## config.mk

```make
export PLATFORM = ihp-sg13g2
export DESIGN_NAME = axis_decimator_avg
export DESIGN_NICKNAME = d
export VERILOG_FILES = /design/src/rtl/rpspmc_axis_pkg.sv /design/src/rtl/axis_dec_round.sv /design/src/rtl/axis_decimator_avg.sv
export SDC_FILE = /design/constraint.sdc
export NUM_CORES = 1
export LEC_CHECK = 0
export BUFFER_PORTS_ARGS = -buffer_cell sg13g2_buf_2
export CAP_MARGIN = 20
export CORE_MARGIN = 25
export CORE_UTILIZATION = 48
export DETAILED_ROUTE_END_ITERATION = 7
export PLACE_DENSITY = 0.66
export RECOVER_POWER = 100
export SLEW_MARGIN = 40
export SYNTH_ARGS = -nofsm -noshare
export SYNTH_HDL_FRONTEND = slang
export SYNTH_SLANG_ARGS = --single-unit
export TNS_END_PERCENT = 30
```

## constraint.sdc

```tcl
create_clock -name a_clk -period 7.2 [get_ports a_clk]
set_input_delay 1.44 -clock a_clk [delete_from_list [all_inputs] [get_ports a_clk]]
set_output_delay 1.44 -clock a_clk [all_outputs]
set_load 0.05 [all_outputs]
```

## src/rtl/rpspmc_axis_pkg.sv

```systemverilog
// Shared definitions for the RPSPMC AXI-stream processing blocks.
package rpspmc_axis_pkg;

  localparam int DEF_DATA_WIDTH = 32;
  localparam int DEF_MAX_SHIFT  = 8;

  typedef enum logic {
    IDLE  = 1'b0,
    ACCUM = 1'b1
  } dec_state_e;

endpackage

```

## src/rtl/axis_dec_round.sv

```systemverilog
// Rounded mean of a block sum: (acc + 2^(shift-1)) >>> shift, round-half-up.
module axis_dec_round #(
  parameter int DATA_WIDTH = 32,
  parameter int MAX_SHIFT  = 8
) (
  input  logic [DATA_WIDTH+MAX_SHIFT-1:0] acc_i,
  input  logic [$clog2(MAX_SHIFT+1)-1:0]  shift_i,
  output logic [DATA_WIDTH-1:0]           result_o
);

  localparam int AW = DATA_WIDTH + MAX_SHIFT;
  localparam int SW = $clog2(MAX_SHIFT + 1);

  logic        [AW-1:0] half;
  logic signed [AW-1:0] rounded;

  // The extra MAX_SHIFT bits of headroom absorb the rounding term, so
  // a full-scale block lands exactly on full-scale after the shift.
  always_comb begin
    half = '0;
    if (shift_i != '0) begin
      half = AW'(1) << (shift_i - SW'(1));
    end
    rounded  = $signed(acc_i + half);
    result_o = DATA_WIDTH'(rounded >>> shift_i);
  end

endmodule

```

## src/rtl/axis_decimator_avg.sv

```systemverilog
// Block-averaging decimator: emits the rounded mean of every 2^cur_shift
// accepted samples as a single-cycle beat. No backpressure.
module axis_decimator_avg
  import rpspmc_axis_pkg::*;
#(
  parameter int DATA_WIDTH = DEF_DATA_WIDTH,
  parameter int MAX_SHIFT  = DEF_MAX_SHIFT
) (
  input  logic                           a_clk,
  input  logic                           a_reset,
  input  logic [DATA_WIDTH-1:0]          S_AXIS_tdata,
  input  logic                           S_AXIS_tvalid,
  input  logic                           enable,
  input  logic [$clog2(MAX_SHIFT+1)-1:0] dec_shift,
  output logic [DATA_WIDTH-1:0]          M_AXIS_tdata,
  output logic                           M_AXIS_tvalid,
  output logic [DATA_WIDTH-1:0]          monitor,
  output logic [MAX_SHIFT:0]             count,
  output dec_state_e                     dbg_state
);

  // Handshake: a sample is taken on every cycle S_AXIS_tvalid is high while
  // the block is active; M_AXIS_tvalid is a one-cycle pulse, there is no ready.

  localparam int AW = DATA_WIDTH + MAX_SHIFT;
  localparam int SW = $clog2(MAX_SHIFT + 1);
  localparam int CW = MAX_SHIFT + 1;

  dec_state_e            state_q, state_d;
  logic [SW-1:0]         cur_shift_q, cur_shift_d;
  logic [AW-1:0]         acc_q, acc_d;
  logic [CW-1:0]         count_q, count_d;
  logic [DATA_WIDTH-1:0] tdata_q, tdata_d;
  logic                  tvalid_q, tvalid_d;

  logic [SW-1:0]         clamp_shift;
  logic [SW-1:0]         eff_shift;
  logic [AW-1:0]         sample_ext;
  logic [AW-1:0]         acc_sum;
  logic [CW-1:0]         block_len;
  logic                  accept;
  logic                  done;
  logic [DATA_WIDTH-1:0] rounded;

  always_ff @(posedge a_clk or posedge a_reset) begin
    if (a_reset) begin
      state_q     <= IDLE;
      cur_shift_q <= '0;
      acc_q       <= '0;
      count_q     <= '0;
      tdata_q     <= '0;
      tvalid_q    <= 1'b0;
    end else begin
      state_q     <= state_d;
      cur_shift_q <= cur_shift_d;
      acc_q       <= acc_d;
      count_q     <= count_d;
      tdata_q     <= tdata_d;
      tvalid_q    <= tvalid_d;
    end
  end

  // In the IDLE->ACCUM cycle the incoming sample already belongs to a block
  // whose length comes straight from dec_shift, before it is latched.
  always_comb begin
    clamp_shift = (dec_shift > SW'(MAX_SHIFT)) ? SW'(MAX_SHIFT) : dec_shift;
    eff_shift   = (state_q == IDLE) ? clamp_shift : cur_shift_q;
    sample_ext  = {{MAX_SHIFT{S_AXIS_tdata[DATA_WIDTH-1]}}, S_AXIS_tdata};
    acc_sum     = acc_q + sample_ext;
    block_len   = CW'(1) << eff_shift;
    accept      = ((state_q == ACCUM) || enable) && S_AXIS_tvalid;
    done        = accept && ((count_q + CW'(1)) == block_len);
  end

  axis_dec_round #(
    .DATA_WIDTH (DATA_WIDTH),
    .MAX_SHIFT  (MAX_SHIFT)
  ) u_round (
    .acc_i    (acc_sum),
    .shift_i  (eff_shift),
    .result_o (rounded)
  );

  always_comb begin
    state_d     = enable ? ACCUM : IDLE;
    cur_shift_d = cur_shift_q;
    acc_d       = acc_q;
    count_d     = count_q;
    tdata_d     = tdata_q;
    tvalid_d    = 1'b0;

    if ((state_q == IDLE) && enable) begin
      cur_shift_d = clamp_shift;
    end

    // A completing sample wins over enable low: the block is still emitted.
    if (done) begin
      tvalid_d    = 1'b1;
      tdata_d     = rounded;
      acc_d       = '0;
      count_d     = '0;
      cur_shift_d = clamp_shift;
    end else if (!enable) begin
      acc_d   = '0;
      count_d = '0;
    end else if (accept) begin
      acc_d   = acc_sum;
      count_d = count_q + CW'(1);
    end
  end

  assign M_AXIS_tdata  = tdata_q;
  assign M_AXIS_tvalid = tvalid_q;
  assign monitor       = tdata_q;
  assign count         = count_q;
  assign dbg_state     = state_q;

endmodule

```

# Yosys cells after proc, flatten, opt, wreduce, memory -nomap -nowiden
# Index checks and enable logic that the tools add are counted.
[op_classes]
n_bitwise = 1
n_lt_le_gt_ge = 1
n_eq_ne = 2
n_addsub = 4
shift = 3
mux = 13
reduce_logical = 6
[op_table]
columns = ["operator", "n"]
rows = [
  ["$mux W40", 4],
  ["$add A40 B40 Y40", 2],
  ["$shl A1 B4 Y40 const A", 1],
  ["$sshr A40 B4 Y32", 1],
  ["$mux W9", 3],
  ["$mux W4", 4],
  ["$add A9 B1 Y9 const B", 1],
  ["$eq A9 B9 Y1", 1],
  ["$shl A1 B4 Y9 const A", 1],
  ["$gt A4 B4 Y1 const B", 1],
  ["$reduce_bool A4 Y1", 1],
  ["$sub A4 B1 Y4 const B", 1],
  ["$logic_and A1 B1 Y1", 3],
  ["$ne A3 B1 Y1 const B", 1],
  ["$mux W1", 2],
  ["$reduce_bool A2 Y1", 1],
  ["$logic_or A1 B1 Y1", 1],
  ["$not A1 Y1", 1],
]
[word_totals]
input_bits = 40
elab_cells = 36
register_bits = 87

# Logic depth before layout (Yosys ltp)
# Gate-level depths: netlist of run 1.
[logic_depth]
word_depth = 8
depth_mapped = 28
mapped_depth_nobuf = 17

# By module
# Synthesis of run 1 repeated with hierarchy kept, for this count alone.
[unflattened]
hier_cells = 1504
hier_area_um2 = 20060.7
[modules_own_cells]
columns = ["mod", "area_each_um2", "n_inst", "seq_area_each_um2", "cells_each"]
rows = [
  ["axis_decimator_avg", 11994.6, 1, 4262.0, 800],
  ["axis_dec_round", 8066.1, 1, 0.0, 704],
]

# Worst setup path after synthesis of run 1
# No wires, ideal clock.
[synth_timing]
path_kind = "input -> register"
startpoint = "input S_AXIS_tdata[6]"
endpoint = "register tdata_q[22] (netlist: M_AXIS_tdata[22])"
path_buffers = 10
required_ps = 7072
setup_ps = 128
path_slack_ps = 2725
t_arrival_ps = 4346
cell_stages = 27
path_cell_list = "buf_1 or2_1 buf_2 and2_1 buf_2 and4_1 buf_1 nor3_1 xnor2_1 buf_2 nand3b_1 a221oi_1 buf_1 or4_1 nand3_1 buf_2 a221oi_1 buf_2 nand3_1 buf_4 or4_1 buf_4 or2_1 a221oi_1 mux2_2 a22oi_1 o21ai_1"
[synth_between]
elab_chain_cells = 3
[synth_lines]
columns = ["item", "line", "source"]
rows = [
  ["from (decl)", "axis_decimator_avg.sv:11", "input logic [DATA_WIDTH-1:0] S_AXIS_tdata,"],
  ["$add A40 B40 Y40", "axis_decimator_avg.sv:69", "acc_sum = acc_q + sample_ext;"],
  ["$add A40 B40 Y40", "axis_dec_round.sv:24", "rounded = $signed(acc_i + half);"],
  ["$sshr A40 B4 Y32", "axis_dec_round.sv:25", "result_o = DATA_WIDTH'(rounded >>> shift_i);"],
  ["to (signal assigned)", "axis_decimator_avg.sv:58", "tdata_q <= tdata_d;"],
  ["to (decl)", "axis_decimator_avg.sv:33", "logic [DATA_WIDTH-1:0] tdata_q, tdata_d;"],
]
# Every way passes these cells.
# A chain may end at the register's enable or synchronous reset.

# Worst setup path in the final report of run 1
[layout_timing]
startpoint = "input dec_shift[0]"
endpoint = "register tdata_q[29] (netlist: M_AXIS_tdata[29])"
[layout_between]
elab_chain_cells = 8
elab_cells_between_ends = 12
[layout_lines]
columns = ["item", "line", "source"]
rows = [
  ["from (decl)", "axis_decimator_avg.sv:14", "input logic [$clog2(MAX_SHIFT+1)-1:0] dec_shift,"],
  ["$gt A4 B4 Y1", "axis_decimator_avg.sv:66", "clamp_shift = (dec_shift > SW'(MAX_SHIFT)) ? SW'(MAX_SHIFT) : dec_shift;"],
  ["$mux W4 (*)", "axis_decimator_avg.sv:66", ""],
  ["$mux W4 (*)", "axis_decimator_avg.sv:67", "eff_shift = (state_q == IDLE) ? clamp_shift : cur_shift_q;"],
  ["$sub A4 B1 Y4", "axis_dec_round.sv:22", "half = AW'(1) << (shift_i - SW'(1));"],
  ["$shl A1 B4 Y40", "axis_dec_round.sv:22", ""],
  ["$mux W40", "axis_dec_round.sv:21", "if (shift_i != '0) begin"],
  ["$add A40 B40 Y40", "axis_dec_round.sv:24", ""],
  ["$sshr A40 B4 Y32", "axis_dec_round.sv:25", ""],
]
# Mark *: on every way between the ends. The rest lies on a longest branch, timed or not.

==> results of run 1 <==
[stage by stage]
step	setup slack, ns	std cells
floorplan	2.725	1779
global placement	1.732	1697
detailed placement	1.632	1697
CTS	1.917	1723
global route	1.384	1723
finish	1.709	1723
[worst max-delay path: cells and delay by family]
family	cells	cell delay, ns
buf+inv	1	0.07
compound gates	7	1.46
simple gates	8	2.46
xor+xnor	1	0.23
[cells in the mapped netlist (21+ instances only)]
| master | n | share of area [%] |
|---|---|---|
| nand3_1 | 65 | 2.8 |
| nor3_1 | 53 | 2.3 |
| dfrbpq_1 | 87 | 20 |
| or2_1 | 30 | 1.3 |
| o21ai_1 | 172 | 7.4 |
| a21o_1 | 55 | 3.3 |
| nand2_1 | 184 | 6.4 |
| and2_1 | 48 | 2.1 |
| buf_1 | 231 | 8.0 |
| xnor2_1 | 64 | 4.4 |
| a22oi_1 | 58 | 3.0 |
| or3_1 | 21 | 1.3 |
| a221oi_1 | 71 | 4.9 |
| mux2_1 | 58 | 5.0 |
| nand2b_1 | 24 | 1.0 |
| a21oi_1 | 113 | 4.9 |
| nor2_1 | 125 | 4.3 |
| xor2_1 | 41 | 2.8 |
| buf_2 | 48 | 2.1 |
| inv_1 | 67 | 1.7 |
| nand4_1 | 37 | 1.9 |
[state kept, by name, summed over array words and instances, names as in the netlist]
signal,cells
acc_q,40
M_AXIS_tdata,32
dbg_state,1
count,9
M_AXIS_tvalid,1
cur_shift_q,4
[final timing paths]
path | cells past startpoint | slack (ns) | endpoint
setup / recovery | 17 | 1.71 | M_AXIS_tdata[29]$_DFFE_PP0P_
max in group asynchronous | 7 | 4.56 | acc_q[28]$_DFFE_PP0P_
setup reg to reg | 18 | 2.58 | M_AXIS_tdata[29]$_DFFE_PP0P_
min in group asynchronous | 2 | 1.34 | M_AXIS_tdata[14]$_DFFE_PP0P_
hold / removal | 2 | 0.29 | M_AXIS_tdata[12]$_DFFE_PP0P_
hold reg to reg | 2 | 0.29 | M_AXIS_tdata[12]$_DFFE_PP0P_
[kinds of logic (layout without fill, tap and decap cells)]
logic type | count (synthesis) | after routing
AOI/OAI and AO/OA | 475 | 475
xor gates and xnor gates | 105 | 105
buffers and inverters | 369 | 313
DFF | 87 | 87
muxes | 63 | 63
and+or+nand+nor | 680 | 680
[where the power goes]
part	total, mW	internal, mW	switching, mW
clock network	0.522	0.337	0.184
logic	1.25	0.389	0.862
registers	0.882	0.813	0.0692
[per-layer routing]
metal | up-vias | part of all wire [%] | GRT usage (%)
Metal1 | 6045 | - | -
Metal2 | 5758 | 45 | 22.01
Metal3 | 392 | 51 | 17.66
Metal4 | 6 | 4.7 | 0.2738
Metal5 | - | 0.10 | 0
[final cells by class]
| cell class | instances | area share (%) |
|---|---|---|
| multi-input cells | 1323 | 66.11 |
| flip-flops and latches | 87 | 20.38 |
| repair buffers | 220 | 7.947 |
| clock buffers | 17 | 3.583 |
| inverters | 67 | 1.744 |
| clock inverters | 9 | 0.2343 |
==> out/metrics.cfg, run 1 <==
[final_layout]
final_common_cell = nand2_1
final_cell_mix = nand2_1 (185), buf_1 (184), o21ai_1 (172), nor2_1 (125), a21oi_1 (115)
final_nets = 1756
antenna_cells = 0
fillerInstances = 2713
multi_input_area_um2 = 13830
drive_gt1_share_pct = 3.831
fin_area_um2 = 20910
final_core_util_pct = 49.18
syn2layout_area_growth_pct = -0.1731
seq_area_um2 = 4262

[die]
ios = 115
taps = 0
start_util_pct = 49.27
die_h_um = 258.9
num_rows = 54
dieArea_um2 = 67030
dieWidth_um = 258.9
core_um2 = 42520

[timing]
maxSlewViolCount = 0
worst_slew_pin_slew_ns = 0.6463
fin_tns_setup_ns = 0
max_freq_ghz = 0.1821
period_share_pct = 76.27
hold_ws_ns = 0.2923
drv_fanout = 1
finalSetupViolCount = 0
max_slew_margin_pct = 74.22
finClkSkew_ns = 0.01307
rsz0062_at_grt = no
period_minus_slack_ns = 5.491
finalHoldViolations = 0

[yosys]
syn-cell-area_um2 = 20950
synthSimpleGateAreaFrac_pct = 28.92
synth.avg_cell_area_um2 = 11.78
synth-seq-cells = 87
syn_inst = 1779
ys_warn_count = 1
synth-seq-area-share_pct = 20.35
synth_mux_area_share_pct = 5.847
synth-xor-area-share_pct = 7.276
synth_compound_area_share_pct = 24.02
ys.flop_type = dfrbpq_1
synth_cell_type_count = 37
synth_comb_area_leader = simple AND/OR/NAND/NOR gates
synth.net_count = 1819

[place]
dp_hpwl_um = 41170
dpl_cell_area_um2 = 20270
place.gp.congestion = 0.5674
port_buffers = 114

[power]
vdd.ir_drop.worst_mv = 4.043
p_total_mw = 2.655
p_leak_nw = 1411
power.density_nw_per_um2 = 126.9

[grt]
antenna_found_initial = 0
grt_pass1_wl_um = 78340
first_global_vias = 11840
grt_max_degree = 17
grt-ovfl-total = 0
grtUsageTotal_pct = 9.884

[detailed_routing]
drc = 0
wl_per_cell_um = 29.25
wl_metal2_um = 22430
first_pass_iters = 5
ant_nets = 0
via_count = 12200
wl_metal4_um = 2378
wl_um = 50400
wl_metal3_um = 25540
vias_per_cell = 7.081
drt_iter0_drc = 810

[clock_tree]
clk_latency_ns = 0.31
cts_tree = done
cts-root-buf = buf_8
cts_resized = 0
htreeDepth = 4
cts_buffers = 17
clk_pin_slew_ns = 0.03
clock_path_buffers = 2
cts_sinks = 87
cts_setup_buffers = 0
cts_hold_buffers = 0

[setup_path]
crit_path_cell_trace = buf_1 > nor2b_1 > a21oi_1 > nor2_1 > nor2b_1 > xnor2_1 > nor3_1 > or4_1 > nand3_1 > a221oi_1 > nand3_1 > o21ai_1 > a21oi_1 > or4_1 > a21oi_1 > o21ai_1 > o21ai_1
slowest_delay_ns = 0.48
crit_slowest_cell = nor2_1
worst-path-max-fanout = 7
crit_type = input port to flip-flop
critPathRequiredTime_ns = 7.36
cp.arrival_ns = 5.65
critical_path.startpoint = dec_shift[0]
end_kind = flip-flop
start_kind = input port
timing.rr.start = dbg_state$_DFF_PP0_

[hold_path]
hp-class = flip-flop to flip-flop
min_from = M_AXIS_tdata[12]$_DFFE_PP0P_

[run]
cap_viol_max_count = 0

[outcome]
status = finished with violations
violations = max-fanout violations

Note: power is estimated with default switching activity, not from simulation.
==> run 2: changes to the inputs <==
Clock period 7.2 ns to 5.7 ns, I/O delays scaled along.
==> run 2 against run 1 <==
  * The flow still finishes with violations (max-fanout violations)
  * Clock power rose by 25%
  * Final area grew 0.23%
  * Utilization is 0.11 points higher
  * Largest power group unchanged
==> out/metrics.cfg, run 2 (same netlist as run 1, synthesis figures left out) <==
[outcome]
violations = max-fanout violations
status = finished with violations

[setup_path]
timing.rr.start = dbg_state$_DFF_PP0_
rrSetupSlack_ns = 1.23
worst-path-max-fanout = 7
start_kind = input port
crit_type = input port to flip-flop
cp.arrival_ns = 5.18
r2r_cells = 17
critPathRequiredTime_ns = 5.86
r2r_end = M_AXIS_tdata[24]$_DFFE_PP0P_
end_kind = flip-flop

[place]
dp_hpwl_um = 41550
port_buffers = 114
place.gp.congestion = 0.5620

[final_layout]
final_nets = 1765
largest-register = acc_q
syn2layout_area_growth_pct = 0.05174
antenna_cells = 0
largest_reg_flops = 40
final_core_util_pct = 49.29
final_cell_mix = buf_1 (193), nand2_1 (185), o21ai_1 (172), nor2_1 (125), a21oi_1 (115)
final_common_cell = buf_1
drive_gt1_share_pct = 3.695

[clock_tree]
cts_sinks = 87
cts_hold_buffers = 0
cts_tree = done
htreeDepth = 4
cts_buffers = 17
clk_latency_ns = 0.31
cts-root-buf = buf_8
clk_pin_slew_ns = 0.03
clock_path_buffers = 2
cts_setup_buffers = 0
cts_resized = 0

[die]
taps = 0
ios = 115
core_um2 = 42520
dieWidth_um = 258.9
dieArea_um2 = 67030
die_h_um = 258.9
num_rows = 54
start_util_pct = 49.27

[detailed_routing]
vias_per_cell = 7.076
wl_metal4_um = 2298
ant_nets = 0
drt_iter0_drc = 894
wl_per_cell_um = 29.26
wl_um = 50680
wl_metal2_um = 22530
via_count = 12260
wl_metal3_um = 25770
drc = 0
first_pass_iters = 5

[grt]
antenna_found_initial = 0
grt_pass1_wl_um = 78440
grt_max_degree = 17
grtUsageTotal_pct = 9.887
grt-ovfl-total = 0
first_global_vias = 11880

[timing]
max_freq_ghz = 0.1994
finClkSkew_ns = 0.01826
worst_slew_pin_slew_ns = 0.7361
maxSlewViolCount = 0
max_slew_margin_pct = 70.64
period_share_pct = 87.97
rsz0062_at_grt = no
finalHoldViolations = 0
finalSetupViolCount = 0
period_minus_slack_ns = 5.014
drv_fanout = 1
fin_tns_setup_ns = 0

[power]
power.density_nw_per_um2 = 160.1
vdd.ir_drop.worst_mv = 4.274
p_leak_nw = 1411

[run]
cap_viol_max_count = 0

[hold_path]
whs_path_depth = 2
worstHoldEndpoint = M_AXIS_tdata[4]$_DFFE_PP0P_
min_from = M_AXIS_tdata[4]$_DFFE_PP0P_
hp-class = flip-flop to flip-flop

[run 2: cell count changes in the layout (fill, tap and decap cells not counted), sizes merged]
cell | previous run | this run
buf | 237 | 246
[run 2: worst max-delay path by stage]
stage	from	endpoint	slack, ns	cells after the start
after global placement	S_AXIS_tdata[0]	M_AXIS_tdata[25]$_DFFE_PP0P_	0.62	18
final	S_AXIS_tdata[1]	M_AXIS_tdata[24]$_DFFE_PP0P_	0.69	18
after floorplan	S_AXIS_tdata[6]	M_AXIS_tdata[22]$_DFFE_PP0P_	1.53	27
after global routing	S_AXIS_tdata[1]	M_AXIS_tdata[24]$_DFFE_PP0P_	0.26	18
after detailed placement	S_AXIS_tdata[1]	M_AXIS_tdata[25]$_DFFE_PP0P_	0.58	19
after CTS	S_AXIS_tdata[1]	M_AXIS_tdata[24]$_DFFE_PP0P_	0.90	19
[run 2: routing by layer]
layer	global-route usage (%)	part of all wire [%]
Metal2	22.32	44
Metal3	17.62	51
Metal4	0.02607	4.5
Metal5	0	0.16
[run 2: where the power goes]
group | total (mW) | internal, mW | switching (mW)
sequential | 1.11 | 1.03 | 0.0880
clock | 0.655 | 0.425 | 0.229
combinational | 1.58 | 0.493 | 1.09
total | 3.35 | 1.94 | 1.41
[run 2: layout make-up]
class | count | area [um^2]
clock buffer | 17 | 749.3
sequential | 87 | 4262
inverter | 67 | 364.7
fill | 2702 | 21560
timing repair buffer | 229 | 1727
clock inverter | 9 | 48.99
multi-input combinational | 1323 | 13810
[run 2: per-stage QoR]
stage	std cells	cell area, um^2	setup slack (ns)	hold WS (ns)	power [mW]
floorplan	1779	20950	1.525	0.2898	2.389
finish	1732	20960	0.6858	0.2954	3.355
CTS	1732	21140	0.9017	0.2989	3.404
detailed placement	1706	20340	0.5787	0.2902	2.742
global placement	1706	20340	0.6244	0.2867	2.725
global route	1732	20960	0.2577	0.3175	3.536
[run 2: critical path, stage by stage]
cell	delay, ns
buf_1	0.08
a22oi_1	0.19
or3_1	0.22
a21oi_1	0.20
nor3_1	0.38
xnor2_1	0.34
nand3b_1	0.17
a221oi_1	0.31
or4_1	0.20
nand4_1	0.31
nand2_1	0.23
nand4_1	0.31
nor4_1	0.38
xor2_1	0.20
a221oi_1	0.19
mux2_1	0.17
a22oi_1	0.08
a22oi_1	0.09
==> run 3: changes to the inputs <==
Settings changed: CORE_ASPECT_RATIO set to 1.2.
==> run 3 against run 2 <==
  * The flow still finishes with violations (max-fanout violations)
  * Cell count rose by 0.12%
  * Power fell by 0.30%
  * Via count rose by 0.37%
  * Fmax barely moved
  * Clock power fell by 1%
  * Largest cell class unchanged
  * Highest routed layer unchanged
==> out/metrics.cfg, run 3 (same netlist as run 1, synthesis figures left out) <==
[outcome]
status = finished with violations
violations = max-fanout violations

[final_layout]
antenna_cells = 0
final_nets = 1767
final_common_cell = buf_1
final_cell_mix = buf_1 (196), nand2_1 (185), o21ai_1 (172), nor2_1 (125), a21oi_1 (115)
largest_reg_flops = 40
drive_gt1_share_pct = 3.691
syn2layout_area_growth_pct = 0.1472
fin_area_um2 = 20980
largest-register = acc_q

[power]
internal_power_mw = 1.945
swShare_pct = 41.81
p_leak_nw = 1447
seqPwrFrac_pct = 33.4
p_total_mw = 3.345
power.switching_mw = 1.398
combPwrFrac_pct = 47.3
vdd.ir_drop.worst_mv = 4.933
power.density_nw_per_um2 = 159.4
p_clk_share_pct = 19.3

[setup_path]
end_kind = flip-flop
start_kind = input port
critPathRequiredTime_ns = 5.89
crit_type = input port to flip-flop
worst-path-max-fanout = 8
cp.arrival_ns = 5.21
rrSetupSlack_ns = 1.37

[grt]
grt_max_degree = 17
grt_pass1_wl_um = 78490
first_global_vias = 11900
grtUsageTotal_pct = 9.834
antenna_found_initial = 0
grt-ovfl-total = 0

[hold_path]
hp-class = flip-flop to flip-flop

[clock_tree]
cts_setup_buffers = 0
clk_latency_ns = 0.31
cts_resized = 0
cts_hold_buffers = 0
clock_path_buffers = 2
cts_buffers = 17
cts-root-buf = buf_8
clk_pin_slew_ns = 0.03
htreeDepth = 4
cts_tree = done
cts_sinks = 87

[run]
cap_viol_max_count = 0

[timing]
max_freq_ghz = 0.1992
fin_tns_setup_ns = 0
hold_ws_ns = 0.2926
maxSlewViolCount = 0
finalSetupViolCount = 0
finClkSkew_ns = 0.01563
period_share_pct = 88.05
worst_slew_pin_slew_ns = 0.6487
max_slew_margin_pct = 74.13
period_minus_slack_ns = 5.019
drv_fanout = 1
finalHoldViolations = 0
rsz0062_at_grt = no

[detailed_routing]
wl_um = 50340
vias_per_cell = 7.094
wl_metal2_um = 23640
drc = 0
wl_per_cell_um = 29.03
ant_nets = 0
drt_iter0_drc = 865
wl_metal4_um = 2900
via_count = 12300
first_pass_iters = 5
wl_metal3_um = 23730

[die]
dieWidth_um = 240.7
dieArea_um2 = 67120
die_h_um = 278.9
start_util_pct = 48.59
num_rows = 60
taps = 0
ios = 115
core_um2 = 43110

[place]
port_buffers = 114
dp_hpwl_um = 41730
dpl_cell_area_um2 = 20350
place.gp.congestion = 0.5831

## run 3: changes by cell type in the layout (fill, tap and decap cells not counted), sizes merged
cell and delta:
buf +2
## run 3: through the flow
stage / worst slack, ns / cells / util, %
finish: 0.6809 / 1734 / 48.67
global route: 0.3940 / 1734 / 48.67
CTS: 0.9157 / 1734 / 49.06
detailed placement: 0.5845 / 1708 / 47.21
global placement: 0.6638 / 1708 / 47.21
floorplan: 1.525 / 1779 / -
## run 3: routing by layer
| metal | part of all wire, % | global-route usage (%) |
|---|---|---|
| Metal5 | 0.14 | 0 |
| Metal4 | 5.8 | 0.3185 |
| Metal2 | 47 | 23.52 |
| Metal3 | 47 | 16.27 |
## run 3: cell type report
type,count,area [um^2]
Clock buffer,17,749.3
Inverter,67,364.7
Timing Repair Buffer,231,1740
Sequential cell,87,4262
Fill cell,2740,22130
Clock inverter,9,48.99
Multi-Input combinational cell,1323,13810
## run 3: power by group through the flow
| stage | registers, mW | clock network, mW | logic (mW) |
|---|---|---|---|
| after floorplan | 1.26 | 0 | 1.13 |
| final | 1.12 | 0.646 | 1.58 |
| after global placement | 1.13 | 0 | 1.60 |
| after CTS | 1.12 | 0.658 | 1.62 |
| after global routing | 1.14 | 0.681 | 1.71 |
| after detailed placement | 1.13 | 0 | 1.62 |
## run 3: final timing paths
kind,depth (start not counted),endpoint,startpoint
setup / recovery,20,M_AXIS_tdata[25]$_DFFE_PP0P_,S_AXIS_tdata[9]
hold / removal,2,M_AXIS_tdata[14]$_DFFE_PP0P_,M_AXIS_tdata[14]$_DFFE_PP0P_
min in group asynchronous,2,M_AXIS_tdata[29]$_DFFE_PP0P_,a_reset
hold reg to reg,2,M_AXIS_tdata[14]$_DFFE_PP0P_,M_AXIS_tdata[14]$_DFFE_PP0P_
setup reg to reg,19,M_AXIS_tdata[25]$_DFFE_PP0P_,acc_q[9]$_DFFE_PP0P_
max in group asynchronous,6,acc_q[8]$_DFFE_PP0P_,a_reset
## run 3: critical path, cell delays in order
cell and delay [ns]:
buf_1 0.09, buf_1 0.19, xnor2_1 0.19, nor4_1 0.43, and2_1 0.20, nand3_1 0.24
a21oi_1 0.21, xnor2_1 0.30, nand2_1 0.13, buf_1 0.16, nor2b_1 0.08, nand4_1 0.24
nand2_1 0.25, nand4_1 0.34, nor4_1 0.30, mux2_1 0.18, and3_1 0.17, a21oi_1 0.10
a221oi_1 0.17, a21o_1 0.11
